### config.mk
export PLATFORM = ihp-sg13g2
export DESIGN_NAME = alu_arbiter_flat
export DESIGN_NICKNAME = d
export VERILOG_FILES = /design/src/rtl/alu_arbiter_if.sv /design/src/rtl/alu_arbiter.sv /design/src/flat_wrapper.sv
export SDC_FILE = /design/constraint.sdc
export NUM_CORES = 1
export LEC_CHECK = 0
export ABC_AREA = 1
export BUFFER_PORTS_ARGS = -buffer_cell sg13g2_buf_2
export CELL_PAD_IN_SITES_DETAIL_PLACEMENT = 1
export CELL_PAD_IN_SITES_GLOBAL_PLACEMENT = 1
export CORE_ASPECT_RATIO = 2
export CORE_MARGIN = 20
export CORE_UTILIZATION = 20
export DETAILED_ROUTE_END_ITERATION = 8
export PLACE_DENSITY = 0.84
export SETUP_SLACK_MARGIN = 0.1
export SYNTH_ARGS = -nofsm -noshare
export SYNTH_HDL_FRONTEND = slang
export SYNTH_SLANG_ARGS = --single-unit
### constraint.sdc
create_clock -name clk_i -period 1.7 [get_ports clk_i]
set_input_delay 0 -clock clk_i [delete_from_list [all_inputs] [get_ports clk_i]]
set_output_delay 0 -clock clk_i [all_outputs]
set_load 0.1 [all_outputs]
### src/rtl/alu_arbiter_if.sv
// ============================================================================
//  Module      : alu_arbiter_if
//  Description : Bundle of the two requester channels, the two response
//                channels and the shared-ALU port used by alu_arbiter.
//                The slave modport is the arbiter's view. The master modport
//                is the environment's view (requesters plus ALU).
//  Revision    : 1.0 - initial release
// ============================================================================
`default_nettype none

`ifndef RV_XLEN
`define RV_XLEN 32
`endif
`ifndef RV_ALUOP_RANGE
`define RV_ALUOP_RANGE 4:0
`endif

interface alu_arbiter_if;

    // Requester 0
    logic                      req0_valid_i;
    logic                      req0_ready_o;
    logic [`RV_XLEN-1:0]       req0_left_i;
    logic [`RV_XLEN-1:0]       req0_right_i;
    logic [`RV_ALUOP_RANGE]    req0_opcode_i;
    logic                      rsp0_valid_o;
    logic                      rsp0_ready_i;

    // Requester 1
    logic                      req1_valid_i;
    logic                      req1_ready_o;
    logic [`RV_XLEN-1:0]       req1_left_i;
    logic [`RV_XLEN-1:0]       req1_right_i;
    logic [`RV_ALUOP_RANGE]    req1_opcode_i;
    logic                      rsp1_valid_o;
    logic                      rsp1_ready_i;

    // Shared ALU
    logic [`RV_XLEN-1:0]       alu_op_left_o;
    logic [`RV_XLEN-1:0]       alu_op_right_o;
    logic [`RV_ALUOP_RANGE]    alu_op_opcode_o;
    logic                      alu_clk_en_o;
    logic [`RV_XLEN-1:0]       alu_op_result_i;

    // Shared response data
    logic [`RV_XLEN-1:0]       rsp_result_o;

    // Arbiter side
    modport slave (
        input  req0_valid_i, req0_left_i, req0_right_i, req0_opcode_i, rsp0_ready_i,
        input  req1_valid_i, req1_left_i, req1_right_i, req1_opcode_i, rsp1_ready_i,
        input  alu_op_result_i,
        output req0_ready_o, rsp0_valid_o,
        output req1_ready_o, rsp1_valid_o,
        output alu_op_left_o, alu_op_right_o, alu_op_opcode_o, alu_clk_en_o,
        output rsp_result_o
    );

    // Environment side: requesters and the ALU
    modport master (
        output req0_valid_i, req0_left_i, req0_right_i, req0_opcode_i, rsp0_ready_i,
        output req1_valid_i, req1_left_i, req1_right_i, req1_opcode_i, rsp1_ready_i,
        output alu_op_result_i,
        input  req0_ready_o, rsp0_valid_o,
        input  req1_ready_o, rsp1_valid_o,
        input  alu_op_left_o, alu_op_right_o, alu_op_opcode_o, alu_clk_en_o,
        input  rsp_result_o
    );

endinterface

`default_nettype wire

### src/rtl/alu_arbiter.sv
// ============================================================================
//  Module      : alu_arbiter
//  Description : Two-requester arbiter in front of one shared, registered
//                ALU. A single result slot (EMPTY/FULL plus an owner bit)
//                tracks the one result the ALU register can hold.
//
//                A new operation may issue when the slot is empty. It may
//                also issue when the current owner drains the slot in the
//                same cycle. This gives one operation per cycle when the
//                response side keeps up.
//
//                Optional macro RV_ALU_ARB_RR_EN enables round-robin
//                arbitration. When it is undefined, requester 0 has fixed
//                priority.
//  Revision    : 1.0 - initial release
// ============================================================================
`default_nettype none

`ifndef RV_XLEN
`define RV_XLEN 32
`endif
`ifndef RV_ALUOP_RANGE
`define RV_ALUOP_RANGE 4:0
`endif

module alu_arbiter (
    input  wire logic    clk_i,
    input  wire logic    resetb_i,
    alu_arbiter_if.slave bus
);

    typedef enum logic [0:0] {
        SLOT_EMPTY = 1'b0,
        SLOT_FULL  = 1'b1
    } slot_t;

    slot_t  slot_q, slot_d;
    logic   owner_q, owner_d;     // requester that owns the result in the slot

    logic   owner_ready;          // owner consumes its result this cycle
    logic   issue_ok;             // ALU result register is free to be reloaded
    logic   any_valid;
    logic   sel;                  // requester selected by arbitration
    logic   issue;                // an operation transfers this cycle

    // Only the owner's ready matters. The non-owner's ready never affects
    // the grant.
    always_comb begin
        owner_ready = owner_q ? bus.rsp1_ready_i : bus.rsp0_ready_i;
    end

    // Decide whether the slot can accept a new result this cycle.
    always_comb begin
        any_valid = bus.req0_valid_i | bus.req1_valid_i;
        issue_ok  = (slot_q == SLOT_EMPTY) || owner_ready;
        // Holding the issue low while reset is asserted keeps every output
        // at zero, even if a requester presents valid during reset.
        issue     = resetb_i & issue_ok & any_valid;
    end

`ifdef RV_ALU_ARB_RR_EN
    logic prio_q, prio_d;         // requester favoured on a tie

    // Round-robin selection. On a tie, the favoured requester wins.
    always_comb begin
        if (bus.req0_valid_i && bus.req1_valid_i) begin
            sel = prio_q;
        end else begin
            sel = ~bus.req0_valid_i;
        end
    end

    // Only a real issue moves the pointer. The loser of the last grant
    // becomes the favoured requester.
    always_comb begin
        prio_d = prio_q;
        if (issue) begin
            prio_d = ~sel;
        end
    end

    // Round-robin pointer register.
    always_ff @(posedge clk_i or negedge resetb_i) begin
        if (!resetb_i) begin
            prio_q <= 1'b0;
        end else begin
            prio_q <= prio_d;
        end
    end
`else
    // Fixed priority: requester 0 wins whenever it is valid.
    always_comb begin
        sel = ~bus.req0_valid_i;
    end
`endif

    // Slot state and owner registers. Reset discards any pending result.
    always_ff @(posedge clk_i or negedge resetb_i) begin
        if (!resetb_i) begin
            slot_q  <= SLOT_EMPTY;
            owner_q <= 1'b0;
        end else begin
            slot_q  <= slot_d;
            owner_q <= owner_d;
        end
    end

    // Slot next state.
    // An issue always fills the slot for the new owner.
    // When the owner drains the slot with no new issue, the slot empties.
    // Otherwise the slot holds.
    always_comb begin
        slot_d  = slot_q;
        owner_d = owner_q;
        case (slot_q)
            SLOT_EMPTY: begin
                if (issue) begin
                    slot_d  = SLOT_FULL;
                    owner_d = sel;
                end
            end
            SLOT_FULL: begin
                if (issue) begin
                    slot_d  = SLOT_FULL;
                    owner_d = sel;
                end else if (owner_ready) begin
                    slot_d  = SLOT_EMPTY;
                end
            end
            default: begin
                slot_d  = SLOT_EMPTY;
                owner_d = 1'b0;
            end
        endcase
    end

    // Handshake, ALU drive and response outputs.
    // ALU operands are zero whenever nothing issues.
    always_comb begin
        bus.req0_ready_o    = 1'b0;
        bus.req1_ready_o    = 1'b0;
        bus.alu_clk_en_o    = 1'b0;
        bus.alu_op_left_o   = '0;
        bus.alu_op_right_o  = '0;
        bus.alu_op_opcode_o = '0;

        if (issue) begin
            bus.alu_clk_en_o = 1'b1;
            if (sel) begin
                bus.req1_ready_o    = 1'b1;
                bus.alu_op_left_o   = bus.req1_left_i;
                bus.alu_op_right_o  = bus.req1_right_i;
                bus.alu_op_opcode_o = bus.req1_opcode_i;
            end else begin
                bus.req0_ready_o    = 1'b1;
                bus.alu_op_left_o   = bus.req0_left_i;
                bus.alu_op_right_o  = bus.req0_right_i;
                bus.alu_op_opcode_o = bus.req0_opcode_i;
            end
        end

        bus.rsp0_valid_o = (slot_q == SLOT_FULL) && !owner_q;
        bus.rsp1_valid_o = (slot_q == SLOT_FULL) &&  owner_q;
        bus.rsp_result_o = resetb_i ? bus.alu_op_result_i : '0;
    end

endmodule

`default_nettype wire
### src/flat_wrapper.sv
// flat-port wrapper written by rule: the top's interface ports become plain ports
module alu_arbiter_flat 
  (clk_i, resetb_i, bus_req0_valid_i, bus_req0_left_i, bus_req0_right_i, bus_req0_opcode_i, bus_rsp0_ready_i, bus_req1_valid_i, bus_req1_left_i, bus_req1_right_i, bus_req1_opcode_i, bus_rsp1_ready_i, bus_alu_op_result_i, bus_req0_ready_o, bus_rsp0_valid_o, bus_req1_ready_o, bus_rsp1_valid_o, bus_alu_op_left_o, bus_alu_op_right_o, bus_alu_op_opcode_o, bus_alu_clk_en_o, bus_rsp_result_o);
  alu_arbiter_if bus_i ();
  input  wire logic clk_i;
  input  wire logic resetb_i;
  input wire logic [$bits(bus_i.req0_valid_i)-1:0] bus_req0_valid_i;
  input wire logic [$bits(bus_i.req0_left_i)-1:0] bus_req0_left_i;
  input wire logic [$bits(bus_i.req0_right_i)-1:0] bus_req0_right_i;
  input wire logic [$bits(bus_i.req0_opcode_i)-1:0] bus_req0_opcode_i;
  input wire logic [$bits(bus_i.rsp0_ready_i)-1:0] bus_rsp0_ready_i;
  input wire logic [$bits(bus_i.req1_valid_i)-1:0] bus_req1_valid_i;
  input wire logic [$bits(bus_i.req1_left_i)-1:0] bus_req1_left_i;
  input wire logic [$bits(bus_i.req1_right_i)-1:0] bus_req1_right_i;
  input wire logic [$bits(bus_i.req1_opcode_i)-1:0] bus_req1_opcode_i;
  input wire logic [$bits(bus_i.rsp1_ready_i)-1:0] bus_rsp1_ready_i;
  input wire logic [$bits(bus_i.alu_op_result_i)-1:0] bus_alu_op_result_i;
  output wire logic [$bits(bus_i.req0_ready_o)-1:0] bus_req0_ready_o;
  output wire logic [$bits(bus_i.rsp0_valid_o)-1:0] bus_rsp0_valid_o;
  output wire logic [$bits(bus_i.req1_ready_o)-1:0] bus_req1_ready_o;
  output wire logic [$bits(bus_i.rsp1_valid_o)-1:0] bus_rsp1_valid_o;
  output wire logic [$bits(bus_i.alu_op_left_o)-1:0] bus_alu_op_left_o;
  output wire logic [$bits(bus_i.alu_op_right_o)-1:0] bus_alu_op_right_o;
  output wire logic [$bits(bus_i.alu_op_opcode_o)-1:0] bus_alu_op_opcode_o;
  output wire logic [$bits(bus_i.alu_clk_en_o)-1:0] bus_alu_clk_en_o;
  output wire logic [$bits(bus_i.rsp_result_o)-1:0] bus_rsp_result_o;
  assign bus_i.req0_valid_i = bus_req0_valid_i;
  assign bus_i.req0_left_i = bus_req0_left_i;
  assign bus_i.req0_right_i = bus_req0_right_i;
  assign bus_i.req0_opcode_i = bus_req0_opcode_i;
  assign bus_i.rsp0_ready_i = bus_rsp0_ready_i;
  assign bus_i.req1_valid_i = bus_req1_valid_i;
  assign bus_i.req1_left_i = bus_req1_left_i;
  assign bus_i.req1_right_i = bus_req1_right_i;
  assign bus_i.req1_opcode_i = bus_req1_opcode_i;
  assign bus_i.rsp1_ready_i = bus_rsp1_ready_i;
  assign bus_i.alu_op_result_i = bus_alu_op_result_i;
  assign bus_req0_ready_o = bus_i.req0_ready_o;
  assign bus_rsp0_valid_o = bus_i.rsp0_valid_o;
  assign bus_req1_ready_o = bus_i.req1_ready_o;
  assign bus_rsp1_valid_o = bus_i.rsp1_valid_o;
  assign bus_alu_op_left_o = bus_i.alu_op_left_o;
  assign bus_alu_op_right_o = bus_i.alu_op_right_o;
  assign bus_alu_op_opcode_o = bus_i.alu_op_opcode_o;
  assign bus_alu_clk_en_o = bus_i.alu_clk_en_o;
  assign bus_rsp_result_o = bus_i.rsp_result_o;
  alu_arbiter u_core (.clk_i(clk_i), .resetb_i(resetb_i), .bus(bus_i));
endmodule
* Word level (Yosys, flattened, before mapping) *
Cells that the tools add are included.

word-level totals
  register bits after elaboration = 2
  latch bits = 0
  bits in writable memories = 0
  memory bits (read-only) = 0
  input bits = 176
  output and inout bits = 106
  word-level logic and storage cells = 28
  memories kept = 0

cells by class
  $add $sub $neg = 0
  multipliers = 0
  div/mod/pow operators = 0
  magnitude comparators = 0
  equal/unequal tests = 0
  shifts and indexed selects = 0
  mux-type cells = 17
  bitwise gates (word level) = 5
  reduce and logical (&&, ||, !) cells = 4

operators by type and width
  operator             count
  $mux W32             5
  $mux W5              2
  $mux W1              9
  $and A1 B1 Y1        2
  $logic_and A1 B1 Y1  2
  $not A1 Y1           2
  $pmux W1 S2          1
  $logic_not A1 Y1     1
  $logic_or A1 B1 Y1   1
  $or A1 B1 Y1         1

* Logic depth before layout (Yosys ltp) *
Gate-level depths: netlist of the first run.

  word-level depth = 6
  depth in mapped cells = 8
  gate-level depth less buffers = 6

* Worst setup path after synthesis of the first run *
No wires, ideal clock.

  path type = flip-flop to output port
  start point = register u_core.owner_q
  end point = output bus_req1_ready_o
  data arrival time = 1.293 ns
  data required time = 1.700 ns
  setup slack = 0.407 ns
  cell stages (with the launch flop) = 9
  path buffers = 2
  cells stage by stage = dfrbpq_1 -> inv_4 -> nand3_1 -> nand3_1 -> nor2b_2 -> buf_8 -> buf_16 -> inv_4 -> nor2_1

between the ends
  longest elaborated chain between the ends = 5

ends and longest elaborated chain
  element                     line                text
  start: declaration          alu_arbiter.sv:38   logic owner_q, owner_d;
  start signal: assignment    alu_arbiter.sv:104  owner_q <= owner_d;
  $mux W1                     alu_arbiter.sv:49   owner_ready = owner_q ? bus.rsp1_ready_i : bus.rsp0_ready_i;
  $logic_or A1 B1 Y1          alu_arbiter.sv:55   issue_ok = (slot_q == SLOT_EMPTY) || owner_ready;
  $and A1 B1 Y1 (2 in a row)  alu_arbiter.sv:58   issue = resetb_i & issue_ok & any_valid;
  $mux W1                     alu_arbiter.sv:147  if (issue) begin
  end: declaration            flat_wrapper.sv:20  output wire logic [$bits(bus_i.req1_ready_o)-1:0] bus_req1_ready_o;

Every way passes these cells.

* Final worst setup path of the first run *
  start point = register u_core.owner_q
  end point = output bus_alu_op_left_o[17]

between the ends
  longest elaborated chain between the ends = 5

ends and longest elaborated chain
  element                     line                text
  $mux W1                     alu_arbiter.sv:49
  $logic_or A1 B1 Y1          alu_arbiter.sv:55
  $and A1 B1 Y1 (2 in a row)  alu_arbiter.sv:58
  $mux W32                    alu_arbiter.sv:147
  end: declaration            flat_wrapper.sv:22  output wire logic [$bits(bus_i.alu_op_left_o)-1:0] bus_alu_op_left_o;

Every way passes these cells.

==> flow_summary_export.csv, run 1 <==
group,metric,value,unit
outcome,status,"completed",
routing,routed-via-count,3053,
placed_design,routabilityCongestion,0.654,
routing,detailed_router_iteration_count_before_antenna_repair,4,
synth,synth_nets,494,
timing,layout_skew,0.000654,ns
timing,setup_repair_after_global_routing_missed_its_margin,"true",
timing,final-hold-violation-count,0,
placed_design,numPortBuffers,281,
synth,postSynthCellCount,318,
cts,worst_skew_pair.late_latency,0.12,ns
synth,ys_ff_latch,2,
global_routing,gr-usage-all-layers,9.53,%
global_routing,grt_remaining_overflow,0,
synth,syn-mean-instance-area,9.08,µm²
final_layout,multi_input_gate_area_in_the_final_layout,1970,µm²
cts,cts.reportedPaths.clkPinSlew,0.02,ns
min_path,hold_path.class,"in -> reg",
cts,postCtsSetupBuffers,0,
timing,report.final.slew_viol_count,0,
cts,clock_tree.buffer_depth,2,
timing,hold_ws,0.224,ns
timing,fmax,0.680,GHz
placed_design,place_ws,0.304,ns
setup_path,worst_r2r_path_depth,7,
final_layout,final_cell_mix,"buf_2, nand2_1, nand3_1",
setup_path,critical_path.reg2reg.startpoint,"u_core.owner_q",
final_layout,layout-drive-gt1-share,48.2,%
setup_path,timing.reg2reg.setup_slack,0.56,ns
cts,cts_tree,"built",
final_layout,seq_area,98.0,µm²
timing,setup_viol,0,
synth,sequential_share_of_the_synthesized_area,3.39,%
global_routing,grt_pass1_vias,3009,
timing,pin_slew_with_the_least_headroom_to_its_limit,0.240,ns
power_and_ir_drop,leakagePower,0.499,µW
routing,ant_nets,0,
routing,drcViolationCount,0,
setup_path,crit_required,1.70,ns
floorplan,io_pins,282,
final_layout,antenna_cells_inserted,0,
power_and_ir_drop,p_per_area,311,nW/µm²
synth,syn-cell-area,2890,µm²
routing,post_drt_via_cell_ratio,4.96,
floorplan,core_area,14100,µm²
min_path,worst_hold_path.endpoint,"u_core.slot_q",
final_layout,mostFrequentLayoutCell,"buf_2",
floorplan,die_w,125,µm
floorplan,floorplan.initialDensity,20.5,%
global_routing,grt_pass1_wl,26500,µm
setup_path,critical_path_arrival,1.47,ns
timing,min_period_over_period,86.5,%
floorplan,placementRows,44,
min_path,hold_path_depth,5,
global_routing,grt_start_max_net_pins,9,
timing,final_critical_path_setup_slack,0.230,ns
setup_path,worst_setup_path_start_kind,"flop",
timing,timing.max_slew.rel_slack,90.4,%
final_layout,finalCoreUtilization,38.9,%
final_layout,num-fill-cells,1244,
cts,clock_sink_count,2,
routing,avgRoutedWirePerCell,30.9,µm
floorplan,die_area,26200,µm²
setup_path,startpoint_to_endpoint_class_of_the_critical_path,"reg -> out",
cts,cts-htree-levels,1,
setup_path,cp-end-kind,"output pin",
timing,drv_fanout,0,
cts,cts_buffer_count,3,
synth,yosysWarningCount,1,
setup_path,critical_path.reg2reg.endpoint,"u_core.slot_q",
min_path,hold_path.startpoint,"bus_rsp1_ready_i",
routing,routed_wl,19000,µm
global_routing,antenna_found_initial,0,
final_layout,area_growth_syn_to_layout,89.1,%
floorplan,dieHeight,210,µm
job,max_cap_viol_count,0,
routing,dr.first_iter.drc_count,128,
timing,period_minus_slack,1.47,ns
synth,count_of_unique_library_cells_instantiated_by_yosys,18,
timing,tns,0,ns
power_and_ir_drop,ir_worst_vdd,0.00328,V
setup_path,cp_max_fo,8,
floorplan,taps,0,
placed_design,dpl.hpwl,17700,µm
final_layout,finish.net_count,794,
cts,clk_root_buffer_cell,"buf_8",
## report_power, final
group	internal, µW	switching (µW)
logic	364	1080
clock network	129	27.0
registers	84.9	13.4
## cells in the mapped netlist
master / count / area (µm²)
nor2b_1: 1 / 9.07
buf_16: 1 / 45.4
nor2_1: 1 / 7.26
dfrbpq_1: 2 / 98.0
and2_1: 1 / 9.07
nand3_1: 72 / 653
nand3b_1: 1 / 12.7
nand2_1: 171 / 1240
nor2b_2: 1 / 12.7
inv_4: 2 / 21.8
nand2b_1: 1 / 9.07
buf_8: 22 / 519
inv_2: 1 / 7.26
buf_2: 1 / 9.07
nor2_2: 1 / 10.9
a21oi_1: 1 / 9.07
inv_1: 35 / 191
buf_1: 3 / 21.8
## logic make-up (layout without fill, tap and decap cells)
| kind of cell | after synthesis | count (layout) | synth area share [%] |
|---|---|---|---|
| AND/OR/NAND/NOR | 250 | 250 | 68.1 |
| buffers and inverters | 65 | 363 | 28.2 |
| flip-flops | 2 | 2 | 3.39 |
| AO/OA/AOI/OAI | 1 | 1 | 0.314 |
## per-stage QoR
| step | cells | instance area [µm²] | total power [µW] |
|---|---|---|---|
| after CTS | 616 | 5440 | 1700 |
| after floorplan | 318 | 2890 | 1180 |
| final | 616 | 5460 | 1700 |
| after global routing | 616 | 5460 | 1760 |
| after detailed placement | 613 | 5370 | 1530 |
| after global placement | 613 | 5370 | 1510 |
## flip-flops by register name (all words and copies together) (netlist names)
name,flops
u_core.slot_q,1
u_core.owner_q,1
## metal layers
layer	vias up	GRT usage, %	wire length (µm)
Metal3	68	13.0	7660
Metal2	1421	26.4	10900
Metal5	-	0	0
Metal4	0	0.335	473
Metal1	1564	-	-
## worst max-delay path, stage by stage, from the launching register on
cell	delay, ns
dfrbpq_1	0.23
inv_4	0.04
nand3_1	0.06
nand3_1	0.15
nor2b_2	0.14
buf_2	0.16
buf_1	0.17
nand3_1	0.10
nand2_1	0.06
buf_2	0.23
## worst max-delay path by stage
stage / start / to / slack, ns / depth (start not counted)
final: u_core.owner_q / bus_alu_op_left_o[17] / 0.23 / 9
after detailed placement: u_core.owner_q / bus_alu_op_left_o[7] / 0.30 / 9
after CTS: u_core.owner_q / bus_alu_op_left_o[7] / 0.16 / 9
after global routing: u_core.owner_q / bus_alu_op_left_o[22] / 0.1 / 9
after floorplan: u_core.owner_q / bus_req1_ready_o / 0.41 / 8
after global placement: u_core.owner_q / bus_alu_op_left_o[16] / 0.40 / 9
## layout make-up
| type | instances | share of cell area (%) |
|---|---|---|
| Clock buffer | 3 | 1.30 |
| Inverter | 38 | 4.02 |
| Multi-Input combinational cell | 251 | 36.2 |
| Sequential cell | 2 | 1.79 |
| Timing Repair Buffer | 322 | 56.7 |
## what timing repair did
action | 4_1_cts | 5_1_grt
gates resized for setup | 0 | 7
hold buffers | 0 | 0
setup endpoints to repair | 0 | 38
(Power assumes the default switching activity.)
==> inputs of run 2 (changes only) <==
--- a/config.mk
+++ b/config.mk
@@ -9,7 +9,6 @@
 export BUFFER_PORTS_ARGS = -buffer_cell sg13g2_buf_2
 export CELL_PAD_IN_SITES_DETAIL_PLACEMENT = 1
 export CELL_PAD_IN_SITES_GLOBAL_PLACEMENT = 1
-export CORE_ASPECT_RATIO = 2
 export CORE_MARGIN = 20
 export CORE_UTILIZATION = 20
 export DETAILED_ROUTE_END_ITERATION = 8
==> flow_summary_export.csv, run 2 (synthesis gave the netlist of run 1 again) <==
group,metric,value,unit
final_layout,finish.net_count,791,
setup_path,worst_setup_path_start_kind,"flop",
setup_path,cp_max_fo,8,
setup_path,worstPathCellList,"inv_4 > nand3_1 > nand3_1 > nor2_2 > buf_2 > buf_1 > nand2_1 > nand2_1 > buf_2",
cts,cts_tree,"built",
timing,setup_repair_after_global_routing_missed_its_margin,"false",
routing,detailed_router_iteration_count_before_antenna_repair,4,
setup_path,critical_path.reg2reg.startpoint,"u_core.owner_q",
power_and_ir_drop,combPwrFrac,88.5,%
routing,dr.first_iter.drc_count,173,
power_and_ir_drop,switching_share,70.0,%
min_path,hold_path.startpoint,"bus_rsp1_ready_i",
placed_design,routabilityCongestion,0.626,
timing,period_minus_slack,1.45,ns
timing,final-hold-violation-count,0,
routing,dr_wl_metal3,7450,µm
global_routing,grt_start_max_net_pins,9,
power_and_ir_drop,ir_worst_vdd,0.00345,V
placed_design,dpl.hpwl,16100,µm
routing,post_drt_via_cell_ratio,4.74,
final_layout,mostFrequentLayoutCell,"buf_2",
power_and_ir_drop,finalPower,1550,µW
final_layout,area_growth_syn_to_layout,79.8,%
routing,routed-via-count,2907,
global_routing,grt_pass1_vias,2980,
cts,cts_buffer_count,3,
floorplan,floorplan.initialDensity,20.6,%
power_and_ir_drop,share_seq_of_total_power,6.2,%
setup_path,setup.worst_path.start,"u_core.owner_q",
floorplan,dieHeight,160,µm
timing,fmax,0.689,GHz
global_routing,grt_remaining_overflow,0,
setup_path,cp-end-kind,"output pin",
job,max_cap_viol_count,0,
cts,cts.reportedPaths.clkPinSlew,0.02,ns
power_and_ir_drop,net-switching-power,1090,µW
routing,ant_nets,0,
outcome,status,"completed",
final_layout,layout-drive-gt1-share,48.5,%
floorplan,die_w,160,µm
cts,cts.repair.resized,0,
floorplan,core_area,14000,µm²
placed_design,numPortBuffers,281,
setup_path,cpPeakStageDelay,0.22,ns
routing,routed-wl-metal4,211,µm
routing,uppermost_layer_routed,"Metal4",
cts,postCtsSetupBuffers,0,
floorplan,io_pins,282,
cts,worst_skew_pair.late_latency,0.15,ns
setup_path,worst_r2r_path_depth,7,
routing,routed_wl,17500,µm
power_and_ir_drop,clkPwrFrac,5.4,%
cts,clock_sink_count,2,
cts,clk_root_buffer_cell,"buf_4",
routing,detail_route.wirelength.metal2,9840,µm
final_layout,num-fill-cells,1239,
cts,holdBufCountCts,0,
timing,tns,0,ns
setup_path,startpoint_to_endpoint_class_of_the_critical_path,"reg -> out",
final_layout,seq_area,98.0,µm²
global_routing,gr-usage-all-layers,8.61,%
setup_path,crit_required,1.70,ns
timing,layout_skew,0.000824,ns
floorplan,die_area,25600,µm²
min_path,hold_path_depth,5,
setup_path,library_cell_contributing_the_largest_single_delay_on_the_critical_path,"dfrbpq_1",
final_layout,antenna_cells_inserted,0,
final_layout,final_cell_mix,"buf_2, nand2_1, nand3_1",
routing,avgRoutedWirePerCell,28.5,µm
timing,drv_fanout,0,
floorplan,placementRows,31,
cts,cts-htree-levels,1,
timing,timing.max_slew.rel_slack,90.8,%
final_layout,multi_input_gate_area_in_the_final_layout,1970,µm²
power_and_ir_drop,p_per_area,299,nW/µm²
global_routing,grt_pass1_wl,24400,µm
floorplan,taps,0,
setup_path,critical_path_arrival,1.45,ns
cts,clock_tree.buffer_depth,2,
routing,drcViolationCount,0,
power_and_ir_drop,leakagePower,0.507,µW
timing,setup_viol,0,
timing,min_period_over_period,85.4,%
power_and_ir_drop,cellInternalPower,466,µW
min_path,hold_path.class,"in -> reg",
global_routing,antenna_found_initial,0,
timing,report.final.slew_viol_count,0,
final_layout,largest_registers,"u_core.owner_q x1, u_core.slot_q x1",
timing,pin_slew_with_the_least_headroom_to_its_limit,0.230,ns
-- run 2: cell count changes in the layout (fill, tap and decap cells not counted), sizes merged --
cell and delta:
buf -3
-- run 2: cell type report --
| type | count | area share, % |
|---|---|---|
| flip-flops and latches | 2 | 1.89 |
| clock buffers | 3 | 0.839 |
| inverters | 38 | 4.23 |
| multi-input cells | 251 | 38.0 |
| repair buffers | 319 | 55.0 |
-- run 2: final timing paths --
kind	slack (ns)	end
min in group asynchronous	0.36	u_core.owner_q
max in group asynchronous	1.32	u_core.slot_q
max reg2reg	0.63	u_core.owner_q
min reg2reg	0.35	u_core.owner_q
min	0.20	u_core.slot_q
max	0.25	bus_alu_op_right_o[9]
-- run 2: critical path, delay by kind of cell, from the launching register on --
family,cells,cell delay [ns]
buffers and inverters,4,0.60
and+or+nand+nor,5,0.48
DFF,1,0.22
-- run 2: per-layer routing --
metal,vias to the layer above,track usage (%)
Metal5,-,0
Metal3,32,13.1
Metal2,1316,22.4
Metal4,0,0
Metal1,1559,-
-- run 2: through the flow --
| stage | utilization [%] | hold WS, ns | area, µm² | setup slack, ns | std cells |
|---|---|---|---|---|---|
| detailed placement | 36.7 | 0.295 | 5150 | 0.388 | 610 |
| CTS | 37.1 | 0.200 | 5190 | 0.216 | 613 |
| global placement | 36.7 | 0.292 | 5150 | 0.446 | 610 |
| finish | 37.1 | 0.196 | 5190 | 0.248 | 613 |
| floorplan | - | 0.0970 | 2890 | 0.407 | 318 |
| global route | 37.1 | 0.232 | 5190 | 0.121 | 613 |
-- run 2: power by group through the flow --
stage	Sequential [µW]	Combinational, µW	Clock (µW)
floorplan	94.4	1080	0
global placement	95.0	1360	0
detailed placement	95.9	1380	0
CTS	95.5	1380	83.4
global route	97.2	1440	85.7
finish	95.6	1370	83.2
